[src/rtl/logic_unit_pipe.sv]
// logic_unit_pipe: two-stage bitwise logic unit with valid/ready handshaking
// on both sides, result flags and a saturating count of delivered results.
module logic_unit_pipe #(
  parameter int WIDTH = 8,
  parameter int CNT_W = 16
) (
  input  logic             clk,
  input  logic             rst,
  input  logic             in_valid,
  output logic             in_ready,
  input  logic [WIDTH-1:0] a,
  input  logic [WIDTH-1:0] b,
  input  logic [2:0]       op,
  output logic             out_valid,
  input  logic             out_ready,
  output logic [WIDTH-1:0] y,
  output logic [2:0]       flags,
  output logic [CNT_W-1:0] op_count
);

  typedef enum logic [2:0] {
    OP_AND  = 3'd0,
    OP_OR   = 3'd1,
    OP_NOTA = 3'd2,
    OP_NAND = 3'd3,
    OP_NOR  = 3'd4,
    OP_XOR  = 3'd5,
    OP_XNOR = 3'd6,
    OP_PASSB = 3'd7
  } op_e;

  localparam logic [CNT_W-1:0] CNT_MAX = {CNT_W{1'b1}};

  logic             s1_valid;
  logic [WIDTH-1:0] s1_a;
  logic [WIDTH-1:0] s1_b;
  logic [2:0]       s1_op;

  logic             s2_valid;
  logic [WIDTH-1:0] s2_y;
  logic [2:0]       s2_flags;

  logic             s1_load;
  logic             s2_load;
  logic             out_xfer;
  logic [WIDTH-1:0] calc_y;
  logic [2:0]       calc_flags;

  // Stage load decisions: a stage may advance when it is empty or its
  // contents leave this cycle; only out_ready feeds into in_ready.
  always_comb begin
    out_xfer = s2_valid & out_ready;
    s2_load  = ~s2_valid | out_ready;
    s1_load  = ~s1_valid | s2_load;
    in_ready = s1_load;
  end

  // Bitwise operation on the S1 operands plus the result flags.
  always_comb begin
    calc_y = '0;
    case (op_e'(s1_op))
      OP_AND:   calc_y = s1_a & s1_b;
      OP_OR:    calc_y = s1_a | s1_b;
      OP_NOTA:  calc_y = ~s1_a;
      OP_NAND:  calc_y = ~(s1_a & s1_b);
      OP_NOR:   calc_y = ~(s1_a | s1_b);
      OP_XOR:   calc_y = s1_a ^ s1_b;
      OP_XNOR:  calc_y = ~(s1_a ^ s1_b);
      OP_PASSB: calc_y = s1_b;
      default:  calc_y = '0;
    endcase
    calc_flags = {~|calc_y, &calc_y, ^calc_y};
  end

  // S1 register: captures operands only on an input transfer.
  always_ff @(posedge clk or posedge rst) begin
    if (rst) begin
      s1_valid <= 1'b0;
      s1_a     <= '0;
      s1_b     <= '0;
      s1_op    <= '0;
    end else if (s1_load) begin
      s1_valid <= in_valid;
      if (in_valid) begin
        s1_a  <= a;
        s1_b  <= b;
        s1_op <= op;
      end
    end
  end

  // S2 register: takes the computed result when S1 holds a valid op, so a
  // bubble clears the valid bit but leaves the last result in place.
  always_ff @(posedge clk or posedge rst) begin
    if (rst) begin
      s2_valid <= 1'b0;
      s2_y     <= '0;
      s2_flags <= 3'b100;
    end else if (s2_load) begin
      s2_valid <= s1_valid;
      if (s1_valid) begin
        s2_y     <= calc_y;
        s2_flags <= calc_flags;
      end
    end
  end

  // Saturating count of delivered results.
  always_ff @(posedge clk or posedge rst) begin
    if (rst) begin
      op_count <= '0;
    end else if (out_xfer && (op_count != CNT_MAX)) begin
      op_count <= op_count + CNT_W'(1);
    end
  end

  assign out_valid = s2_valid;
  assign y         = s2_y;
  assign flags     = s2_flags;

endmodule
[config.mk]
export PLATFORM = asap7
export DESIGN_NAME = logic_unit_pipe
export DESIGN_NICKNAME = d
export VERILOG_FILES = /design/src/rtl/logic_unit_pipe.sv
export SDC_FILE = /design/constraint.sdc
export NUM_CORES = 1
export LEC_CHECK = 0
export ABC_CLOCK_PERIOD_IN_PS = 860
export CAP_MARGIN = 20
export CORE_MARGIN = 1
export CORE_UTILIZATION = 40
export CORNER = TC
export DETAILED_ROUTE_END_ITERATION = 16
export DONT_BUFFER_PORTS = 1
export MAX_ROUTING_LAYER = M5
export SKIP_LAST_GASP = 1
export SLEW_MARGIN = 20
export SYNTH_ARGS = -nofsm -noshare
export SYNTH_HDL_FRONTEND = slang
export SYNTH_SLANG_ARGS = --single-unit
[constraint.sdc]
# times in ps, capacitances in fF
create_clock -name clk -period 860 [get_ports clk]
set_clock_uncertainty 10 [all_clocks]
set_input_delay 129 -clock clk [delete_from_list [all_inputs] [get_ports clk]]
set_output_delay 129 -clock clk [all_outputs]
set_load 10 [all_outputs]
==> flow_metrics.py, run 1 <==
metrics = {
    "status": {
        "outcome": "completed",
    },
    "cts": {
        "cts_buffer_depth": 2,
        "cts_root_buf": "BUFx2",
        "cts-htree-levels": 2,
        "insertion_delay_ps": 60,
        "cts.sinks": 48,
        "clk_pin_slew_worst_paths_ps": 46,
        "post-cts-setup-buffers": 0,
        "cts_buffers": 5,
        "holdBufCountCts": 0,
        "post_cts_resized": 0,
        "cts_tree": "built",
    },
    "sta": {
        "fmax_mhz": 2360,
        "fin_hold_ws_ps": 44.5,
        "fin_setup_tns_ps": 0,
        "final_max_slew_viol_count": 0,
        "relSlewSlack_pct": 23.8,
        "rsz0062_at_grt": "no",
        "hold_violations": 0,
        "finalCritPeriodShare_pct": 49.4,
        "final-setup-viol-count": 0,
        "worst_pin_slew_ps": 244,
        "fin_crit_ps": 425,
    },
    "critical_path": {
        "arrival_ps": 457,
        "endpoint_kind": "register",
        "start_kind": "register",
        "path_max_fanout": 16,
        "worstPathRequired_ps": 893,
        "critPathKind": "register to register",
    },
    "pwr": {
        "report.power.total_uw": 237,
        "ir_drop_v": 0.00189,
        "p_leak_nw": 29.4,
        "p_per_area_nw_per_um2": 5120,
    },
    "worst_hold_path": {
        "min_path_type": "input pin to register",
    },
    "die": {
        "design.die.area_sq_um": 151,
        "rows": 37,
        "start_util_pct": 41.3,
        "die_w_microns": 12.3,
        "die_h_microns": 12.3,
        "io_pins": 52,
        "core_area_sq_um": 102,
    },
    "placement": {
        "routabilityCongestion": 0.562,
        "port_buffers": 0,
        "dp_hpwl_microns": 553,
        "dpl_cell_area_sq_um": 45.5,
        "dp.cells": 427,
    },
    "cells_and_area": {
        "drive_above_1_share_pct": 23.3,
        "nets": 383,
        "diodes": 0,
        "layout_commonest_cell": "INVx1",
        "final_cell_mix": "INVx1 (51), DFFASRHQNx1 (48), TIEHIx1 (48), NAND2x1 (36)",
        "area_growth_pct": 9.20,
        "final_area_sq_um": 46.2,
        "post_layout_nonfiller_instances": 435,
    },
    "routing": {
        "top_layer_used": "M5",
        "first_pass_iters": 3,
        "via_count": 2703,
        "route.detailed.drc": 0,
        "first_iter_violations": 56,
        "via_per_inst": 6.21,
        "wl_m3_microns": 331,
        "m2Wirelength_microns": 310,
        "routed_wirelength_microns": 740,
        "routedWlPerCell_microns": 1.70,
        "wl_m4_microns": 56,
        "antenna_left": 0,
    },
    "grt": {
        "grt_pass1_vias": 2543,
        "overflow": 0,
        "grtUsageTotal_pct": 8.16,
        "grt_max_degree": 49,
        "grt_pass1_wl_mm": 1.23,
    },
    "logic_synthesis": {
        "synthAdderAreaFrac_pct": 0,
        "synth_compound_area_share_pct": 21.0,
        "ys_ff_latch": 48,
        "yosysWarnings": 1,
        "ys_types": 32,
        "synth_comb_area_leader": "simple AND/OR/NAND/NOR gates",
        "syn-mean-instance-area_sq_um": 0.132,
        "synthSimpleGateAreaFrac_pct": 21.9,
        "yosys-top-cells-area": "DFFASRHQNx1 (43%), OA21x2 (8.2%), NAND2x1 (7.4%)",
        "syn_inst": 320,
        "synth_xor_area_share_pct": 5.79,
        "synthDominantCellAreaShare_pct": 43.0,
        "yosysSeqAreaShare_pct": 43.0,
        "synth_area_sq_um": 42.3,
        "synth_top_area_cell": "DFFASRHQNx1",
    },
    "flow_run": {
        "maxCapViolCount": 0,
    },
}
[worst paths after layout]
path                       slack (ps)                        to            startpoint  depth (start not counted)
min in group asynchronous          74  op_count[12]$_DFFE_PP0P_                   rst                          1
max in group asynchronous         668      flags[2]$_DFFE_PP1P_                   rst                          1
max reg2reg                       435      flags[0]$_DFFE_PP0P_  s1_op[2]$_DFFE_PP0P_                          8
max                               435      flags[0]$_DFFE_PP0P_  s1_op[2]$_DFFE_PP0P_                          8
min reg2reg                        46          y[3]$_DFFE_PP0P_      y[3]$_DFFE_PP0P_                          1
min                                45     out_valid$_DFFE_PP0P_             out_ready                          1
[report_power, final]
group | total [mW] | internal [mW] | leakage [nW] | switching [mW]
clock network | 0.0336 | 0.0110 | 0.784 | 0.0226
logic | 0.114 | 0.0414 | 20.0 | 0.0730
registers | 0.0886 | 0.0738 | 8.60 | 0.0148
total | 0.237 | 0.126 | 29.4 | 0.110
[per-layer routing]
layer | vias up | track usage [%]
M7 | - | -
M6 | 0 | -
M5 | 0 | 2.56
M4 | 31 | 2.39
M3 | 108 | 11.2
M2 | 1490 | 14.8
M1 | 1074 | -
[cell families after synthesis]
logic type,count (synthesis)
AO/OA/AOI/OAI,87
other,1
buffers and inverters,68
flip-flops,48
AND/OR/NAND/NOR,101
XOR/XNOR,15
[critical path: stages, from the launching register on]
cell and delay, ps:
DFFASRHQNx1 121, INVx1 45, NAND2x1 37, OA21x2 31, AND4x1 44, XNOR2x2 44, OR3x1 33, AOI21x1 15
OA31x2 26
[cells in the mapped netlist, drive strengths merged]
cell type,n
OA211,2
AND4,6
AO21,34
OR4,6
OAI21,9
AOI22,2
AND5,1
NOR3,1
NOR2,5
OA31,1
DFFASRHQN,48
OR5,3
XOR2,1
OAI22,1
INV,53
OR2,8
AND2,11
OA21,34
OR3,20
BUF,15
AOI21,3
OA22,1
TIEHI,1
AND3,4
XNOR2,14
NAND2,36
[state kept, by name, indices dropped and copies added, names as in the netlist]
name,flops
s1_a,8
out_valid,1
op_count,16
flags,3
s1_b,8
s1_valid,1
s1_op,3
y,8
[final cells by class]
cell class / count / area, sq um
Timing Repair Buffer: 1 / 0.0875
Inverter: 53 / 2.35
Clock buffer: 6 / 0.539
Tap cell: 74 / 2.16
Multi-Input combinational cell: 203 / 20.6
Fill cell: 583 / 56.3
Clock inverter: 2 / 0.175
Tie cell: 48 / 2.10
Sequential cell: 48 / 18.2
[stage by stage]
stage / worst slack, ps / utilization, %
2_1_floorplan: 481 / -
3_3_place_gp: 443 / 44.4
3_5_place_dp: 443 / 44.4
4_1_cts: 433 / 45.1
5_1_grt: 420 / 45.1
6_report: 435 / 45.1
Note: power is estimated with default switching activity, not from simulation.
==> run 2: changes to the inputs <==
--- a/config.mk
+++ b/config.mk
@@ -5,7 +5,8 @@
 export SDC_FILE = /design/constraint.sdc
 export NUM_CORES = 1
 export LEC_CHECK = 0
-export ABC_CLOCK_PERIOD_IN_PS = 860
+export ABC_AREA = 1
+export ABC_CLOCK_PERIOD_IN_PS = 430
 export CAP_MARGIN = 20
 export CORE_MARGIN = 1
 export CORE_UTILIZATION = 40
==> constraint.sdc (replaced) <==
# times in ps, capacitances in fF
create_clock -name clk -period 430 [get_ports clk]
set_clock_uncertainty 10 [all_clocks]
set_input_delay 64.5 -clock clk [delete_from_list [all_inputs] [get_ports clk]]
set_output_delay 64.5 -clock clk [all_outputs]
set_load 10 [all_outputs]
==> flow_metrics.py, run 2 <==
metrics = {
    "cells_and_area": {
        "post_layout_nonfiller_instances": 514,
        "drive_above_1_share_pct": 22.1,
        "multiInputGateArea_sq_um": 26.7,
        "regMostFlops": "op_count",
        "seq_area_sq_um": 18.2,
        "layout_commonest_cell": "NOR2x1",
        "area_growth_pct": 11.7,
        "fillers": 645,
        "largest_reg_flops": 16,
        "nets": 456,
        "final_cell_mix": "NOR2x1 (58), NAND2x1 (51), DFFASRHQNx1 (48), TIEHIx1 (48), INVx1 (45)",
        "diodes": 0,
    },
    "logic_synthesis": {
        "async_flop_share_pct": 100,
        "yosysSeqAreaShare_pct": 37.4,
        "synth-main-ff-cell": "DFFASRHQNx1",
        "yosysMostFrequentCell": "NOR2x1",
        "synthSimpleGateAreaFrac_pct": 33.8,
        "synth_top_area_cell": "DFFASRHQNx1",
        "ys_ff_latch": 48,
        "synth_compound_area_share_pct": 16.0,
        "synth_xor_area_share_pct": 5.03,
        "yosys-top-cells-area": "DFFASRHQNx1 (37%), NOR2x1 (10%), NAND2x1 (9.2%)",
        "synth_comb_area_leader": "simple AND/OR/NAND/NOR gates",
        "synth_area_sq_um": 48.7,
        "syn_inst": 368,
        "synthDominantCellAreaShare_pct": 37.4,
        "syn-mean-instance-area_sq_um": 0.132,
        "synthAdderAreaFrac_pct": 0,
        "ys_types": 35,
        "synth_common_cells": "NOR2x1 (58), NAND2x1 (51), DFFASRHQNx1 (48)",
        "yosysWarnings": 1,
    },
    "sta": {
        "relSlewSlack_pct": 61.7,
        "worst_pin_slew_ps": 122,
        "fmax_mhz": 2640,
        "hold_violations": 0,
        "fin_setup_tns_ps": 0,
        "final-setup-viol-count": 0,
        "fin_crit_ps": 378,
        "setup_slack_ps": 51.9,
        "final_max_slew_viol_count": 0,
        "finalCritPeriodShare_pct": 87.9,
        "rsz0062_at_grt": "no",
    },
    "pwr": {
        "report.power.total_uw": 530,
        "switching_share_pct": 49.4,
        "sequentialPowerShare_pct": 32.8,
        "combPwrFrac_pct": 52.9,
        "p_switching_uw": 262,
        "clkPwrFrac_pct": 14.2,
        "p_int_uw": 268,
        "p_per_area_nw_per_um2": 9750,
        "p_leak_nw": 35.0,
        "ir_drop_v": 0.00515,
    },
    "cts": {
        "cts.sinks": 48,
        "cts_buffers": 5,
        "post_cts_resized": 0,
        "cts_buffer_depth": 2,
        "cts-htree-levels": 2,
        "clk_pin_slew_worst_paths_ps": 26,
        "cts_root_buf": "BUFx4",
        "post-cts-setup-buffers": 0,
        "holdBufCountCts": 13,
        "insertion_delay_ps": 59,
        "cts_tree": "built",
    },
    "routing": {
        "antenna_left": 0,
        "via_per_inst": 5.95,
        "first_pass_iters": 3,
        "via_count": 3057,
        "first_iter_violations": 59,
        "routedWlPerCell_microns": 1.61,
        "route.detailed.drc": 0,
        "routed_wirelength_microns": 827,
    },
    "placement": {
        "dp_hpwl_microns": 648,
        "dp_slack_ps": 48.7,
        "port_buffers": 0,
        "dp.cells": 493,
        "routabilityCongestion": 0.541,
    },
    "status": {
        "outcome": "completed",
    },
    "critical_path": {
        "arrival_ps": 408,
        "path_max_fanout": 5,
        "timing.rr.end": "flags[0]$_DFFE_PP0P_",
        "r2r_setup_slack_ps": 52,
        "rr_worst_depth": 8,
        "worstPathRequired_ps": 460,
        "start_kind": "register",
        "endpoint_kind": "register",
        "critPathKind": "register to register",
        "regToRegStartpoint": "s1_op[1]$_DFFE_PP0P_",
    },
    "die": {
        "design.die.area_sq_um": 170,
        "die_h_microns": 13.0,
        "rows": 40,
        "start_util_pct": 41.1,
        "die_w_microns": 13.0,
        "io_pins": 52,
        "core_area_sq_um": 118,
    },
    "grt": {
        "grt_max_degree": 32,
        "overflow": 0,
        "grt_pass1_wl_mm": 1.37,
        "grt_pass1_vias": 2934,
        "grtUsageTotal_pct": 8.14,
    },
    "worst_hold_path": {
        "min_path_type": "input pin to register",
        "min_to": "out_valid$_DFFE_PP0P_",
        "worstHoldStart": "out_ready",
        "holdPathStages": 2,
    },
    "flow_run": {
        "maxCapViolCount": 0,
    },
}
-- run 2: power groups by stage --
stage	registers [mW]	logic (mW)	clock network (mW)
floorplan	0.175	0.266	0
global placement	0.178	0.279	0
detailed placement	0.178	0.281	0
CTS	0.175	0.283	0.0779
global route	0.176	0.293	0.0813
finish	0.174	0.281	0.0755
-- run 2: worst max path at each step --
| stage | cells after the start | start | end | slack [ps] |
|---|---|---|---|---|
| 2_1_floorplan | 11 | s1_op[0]$_DFFE_PP0P_ | flags[0]$_DFFE_PP0P_ | 77 |
| 3_3_place_gp | 8 | s1_op[1]$_DFFE_PP0P_ | flags[0]$_DFFE_PP0P_ | 50 |
| 3_5_place_dp | 8 | s1_op[1]$_DFFE_PP0P_ | flags[0]$_DFFE_PP0P_ | 49 |
| 4_1_cts | 8 | s1_op[1]$_DFFE_PP0P_ | flags[0]$_DFFE_PP0P_ | 49 |
| 5_1_grt | 8 | s1_op[1]$_DFFE_PP0P_ | flags[0]$_DFFE_PP0P_ | 35 |
| 6_report | 8 | s1_op[1]$_DFFE_PP0P_ | flags[0]$_DFFE_PP0P_ | 52 |
-- run 2: cell families (layout without fill, tap and decap cells) --
| family | after synthesis | after routing |
|---|---|---|
| AND/OR/NAND/NOR | 171 | 171 |
| other | 1 | 48 |
| XOR/XNOR | 15 | 15 |
| AO/OA/AOI/OAI | 70 | 70 |
| flip-flops | 48 | 48 |
| buffers and inverters | 63 | 82 |
-- run 2: final cells by class --
cell class	instances	share of cell area, %
clock buffer	6	1.26
clock inverter	2	0.322
inverter	53	4.56
multi-input combinational	256	49.1
sequential	48	33.5
tap	80	4.29
tie	48	3.86
timing repair buffer	21	3.14
-- run 2: metal layers --
metal	wire length, microns	share of wire [%]	GRT usage, %
M5	27	3.3	1.53
M6	0	0	-
M7	0	0	-
M3	391	47	12.6
M2	354	43	14.4
M4	53	6.4	1.91
-- run 2: critical path, cell delays in order, from the launching register on --
cell         delay (ps)
DFFASRHQNx1          93
INVx1                33
AND3x1               56
AOI211x1             34
NAND2x1              31
XOR2x2               34
XOR2x1               27
XOR2x1               27
OAI21x1              13
-- run 2: through the flow --
stage,hold WS (ps),area [sq um],util (%)
floorplan,44.8,50.7,-
global placement,46.1,52.6,44.4
detailed placement,47.7,52.6,44.4
CTS,3.19,54.4,45.9
global route,1.42,54.4,45.9
finish,4.70,54.4,45.9
==> run 3: changes to the inputs <==
--- a/config.mk
+++ b/config.mk
@@ -6,14 +6,17 @@
 export NUM_CORES = 1
 export LEC_CHECK = 0
 export ABC_AREA = 1
-export ABC_CLOCK_PERIOD_IN_PS = 430
+export ABC_CLOCK_PERIOD_IN_PS = 340
 export CAP_MARGIN = 20
+export CELL_PAD_IN_SITES_DETAIL_PLACEMENT = 1
+export CELL_PAD_IN_SITES_GLOBAL_PLACEMENT = 1
 export CORE_MARGIN = 1
 export CORE_UTILIZATION = 40
 export CORNER = TC
 export DETAILED_ROUTE_END_ITERATION = 16
 export DONT_BUFFER_PORTS = 1
 export MAX_ROUTING_LAYER = M5
+export PLACE_DENSITY_LB_ADDON = 0.1
 export SKIP_LAST_GASP = 1
 export SLEW_MARGIN = 20
 export SYNTH_ARGS = -nofsm -noshare
==> constraint.sdc (replaced) <==
# times in ps, capacitances in fF
create_clock -name clk -period 340 [get_ports clk]
set_clock_uncertainty 10 [all_clocks]
set_input_delay 51 -clock clk [delete_from_list [all_inputs] [get_ports clk]]
set_output_delay 51 -clock clk [all_outputs]
set_load 10 [all_outputs]
==> flow_metrics.py, run 3 (same netlist as run 2, synthesis figures left out) <==
metrics = {
    "status": {
        "outcome": "completed",
    },
    "critical_path": {
        "r2r_setup_slack_ps": 3,
        "cpMostUsedCell": "XOR2x1",
        "crit_buf_inv": 2,
        "start_kind": "register",
        "worstPathRequired_ps": 369,
        "timing.rr.end": "flags[0]$_DFFE_PP0P_",
        "endpoint_kind": "register",
        "path_max_fanout": 7,
        "cp_slowest_cell": "DFFASRHQNx1",
        "rr_worst_depth": 11,
        "arrival_ps": 366,
        "critPathKind": "register to register",
        "path_cells": "BUFx6f, NAND2x2, NOR2x2, BUFx3, AOI22x1, NAND2x1, NOR2x1, XOR2x2, XOR2x1, XOR2x1, OAI21x1",
        "cp_top_family": "XOR/XNOR gates",
        "critPathMaxStageDelay_ps": 71,
        "regToRegStartpoint": "s1_op[0]$_DFFE_PP0P_",
    },
    "routing": {
        "first_iter_violations": 27,
        "via_per_inst": 5.81,
        "routed_wirelength_microns": 950,
        "wl_m4_microns": 57,
        "via_count": 3339,
        "first_pass_iters": 3,
        "m2Wirelength_microns": 400,
        "routedWlPerCell_microns": 1.65,
        "route.detailed.drc": 0,
        "antenna_left": 0,
        "wl_m3_microns": 464,
    },
    "sta": {
        "final_max_slew_viol_count": 0,
        "rsz0062_at_grt": "yes",
        "hold_violations": 0,
        "final-setup-viol-count": 0,
        "fmax_mhz": 2970,
        "fin_crit_ps": 337,
        "worst_pin_slew_ps": 127,
        "finalCritPeriodShare_pct": 99.1,
        "fin_hold_ws_ps": 2.63,
        "relSlewSlack_pct": 60.4,
    },
    "pwr": {
        "clkPwrFrac_pct": 13.0,
        "sequentialPowerShare_pct": 30.2,
        "p_per_area_nw_per_um2": 12000,
        "p_switching_uw": 340,
        "p_int_uw": 379,
        "p_leak_nw": 42.7,
        "switching_share_pct": 47.3,
        "combPwrFrac_pct": 56.8,
        "ir_drop_v": 0.00837,
    },
    "die": {
        "die_h_microns": 13.0,
        "rows": 40,
        "io_pins": 52,
        "start_util_pct": 41.1,
        "design.die.area_sq_um": 170,
        "die_w_microns": 13.0,
        "core_area_sq_um": 118,
    },
    "placement": {
        "routabilityCongestion": 0.545,
        "dpl_cell_area_sq_um": 55.2,
        "port_buffers": 0,
        "dp_hpwl_microns": 727,
    },
    "cells_and_area": {
        "nets": 518,
        "final_cell_mix": "NOR2x1 (57), NAND2x1 (51), DFFASRHQNx1 (48), TIEHIx1 (48), INVx1 (44)",
        "regMostFlops": "op_count",
        "layout_commonest_cell": "NOR2x1",
        "diodes": 0,
        "fillers": 856,
        "area_growth_pct": 23.2,
        "drive_above_1_share_pct": 32.3,
        "largest_reg_flops": 16,
        "final_area_sq_um": 60.0,
    },
    "cts": {
        "cts-htree-levels": 2,
        "cts.sinks": 48,
        "cts_buffers": 5,
        "clk_pin_slew_worst_paths_ps": 26,
        "insertion_delay_ps": 59,
        "cts_root_buf": "BUFx4",
        "cts_tree": "built",
        "cts_buffer_depth": 2,
    },
    "grt": {
        "overflow": 0,
        "grtUsageTotal_pct": 9.20,
        "grt_pass1_wl_mm": 1.55,
        "grt_pass1_vias": 3273,
        "grt_max_degree": 39,
    },
    "flow_run": {
        "maxCapViolCount": 0,
    },
    "worst_hold_path": {
        "min_path_type": "input pin to asynchronous set/reset pin",
    },
}
==> run 3: repair_timing <==
item | 4_1_cts | 5_1_grt
setup endpoints to repair | 5 | 12
hold endpoints to repair | 31 | 11
pin swaps | 1 | 16
gates resized for setup | 2 | 6
gates cloned | 1 | 1
setup buffers | 0 | 10
hold buffers | 24 | 11
==> run 3: area by class of cell <==
| cell class | instances | area [sq um] | share of cell area [%] |
|---|---|---|---|
| multi-input cells | 256 | 27.0 | 45.0 |
| flip-flops and latches | 48 | 18.2 | 30.4 |
| clock buffers | 7 | 0.787 | 1.31 |
| inverters | 53 | 2.49 | 4.16 |
| tie cells | 48 | 2.10 | 3.50 |
| well taps | 80 | 2.33 | 3.89 |
| repair buffers | 83 | 7.06 | 11.8 |
==> run 3: worst max path at each step <==
stage                            startpoint                       to  slack (ps)  cells after the start
floorplan              s1_op[0]$_DFFE_PP0P_     flags[0]$_DFFE_PP0P_         -13                     11
detailed placement     s1_op[1]$_DFFE_PP0P_     flags[0]$_DFFE_PP0P_          -9                      9
global route        op_count[1]$_DFFE_PP0P_  op_count[9]$_DFFE_PP0P_          -8                     11
global placement       s1_op[2]$_DFFE_PP0P_     flags[0]$_DFFE_PP0P_          -1                      8
CTS                 op_count[0]$_DFFE_PP0P_  op_count[1]$_DFFE_PP0P_        -0.6                     11
finish                 s1_op[0]$_DFFE_PP0P_     flags[0]$_DFFE_PP0P_           3                     11
==> run 3: through the flow <==
| stage | power, mW | std cells | utilization (%) | TNS, ps | setup WS [ps] |
|---|---|---|---|---|---|
| after floorplan | 0.558 | 415 | - | -24.7 | -12.7 |
| after global placement | 0.607 | 521 | 46.7 | -1.47 | -1.47 |
| after detailed placement | 0.611 | 521 | 46.7 | -13.7 | -9.29 |
| after CTS | 0.710 | 553 | 48.9 | -1.12 | -0.616 |
| after global routing | 0.747 | 575 | 50.6 | -79.6 | -7.89 |
| final | 0.718 | 575 | 50.6 | 0 | 3.18 |
==> run 3: worst min-delay path, stage by stage <==
cell   delay [ps]
BUFx2          16
INVx2           7
BUFx2          31
==> run 3: power by group through the flow <==
stage	sequential, mW	combinational, mW	clock (mW)
finish	0.217	0.408	0.0935
global route	0.220	0.426	0.101
floorplan	0.220	0.337	0
detailed placement	0.222	0.389	0
CTS	0.217	0.396	0.0965
global placement	0.221	0.386	0
==> run 3: routing by layer <==
metal  vias to the layer above  GRT usage [%]  part of all wire [%]
M4                          26           2.15                   6.0
M6                           0              -                     0
M1                        1358              -                     -
M5                           0           1.68                   2.7
M7                           -              -                     0
M2                        1853           16.4                    42
M3                         102           14.2                    49
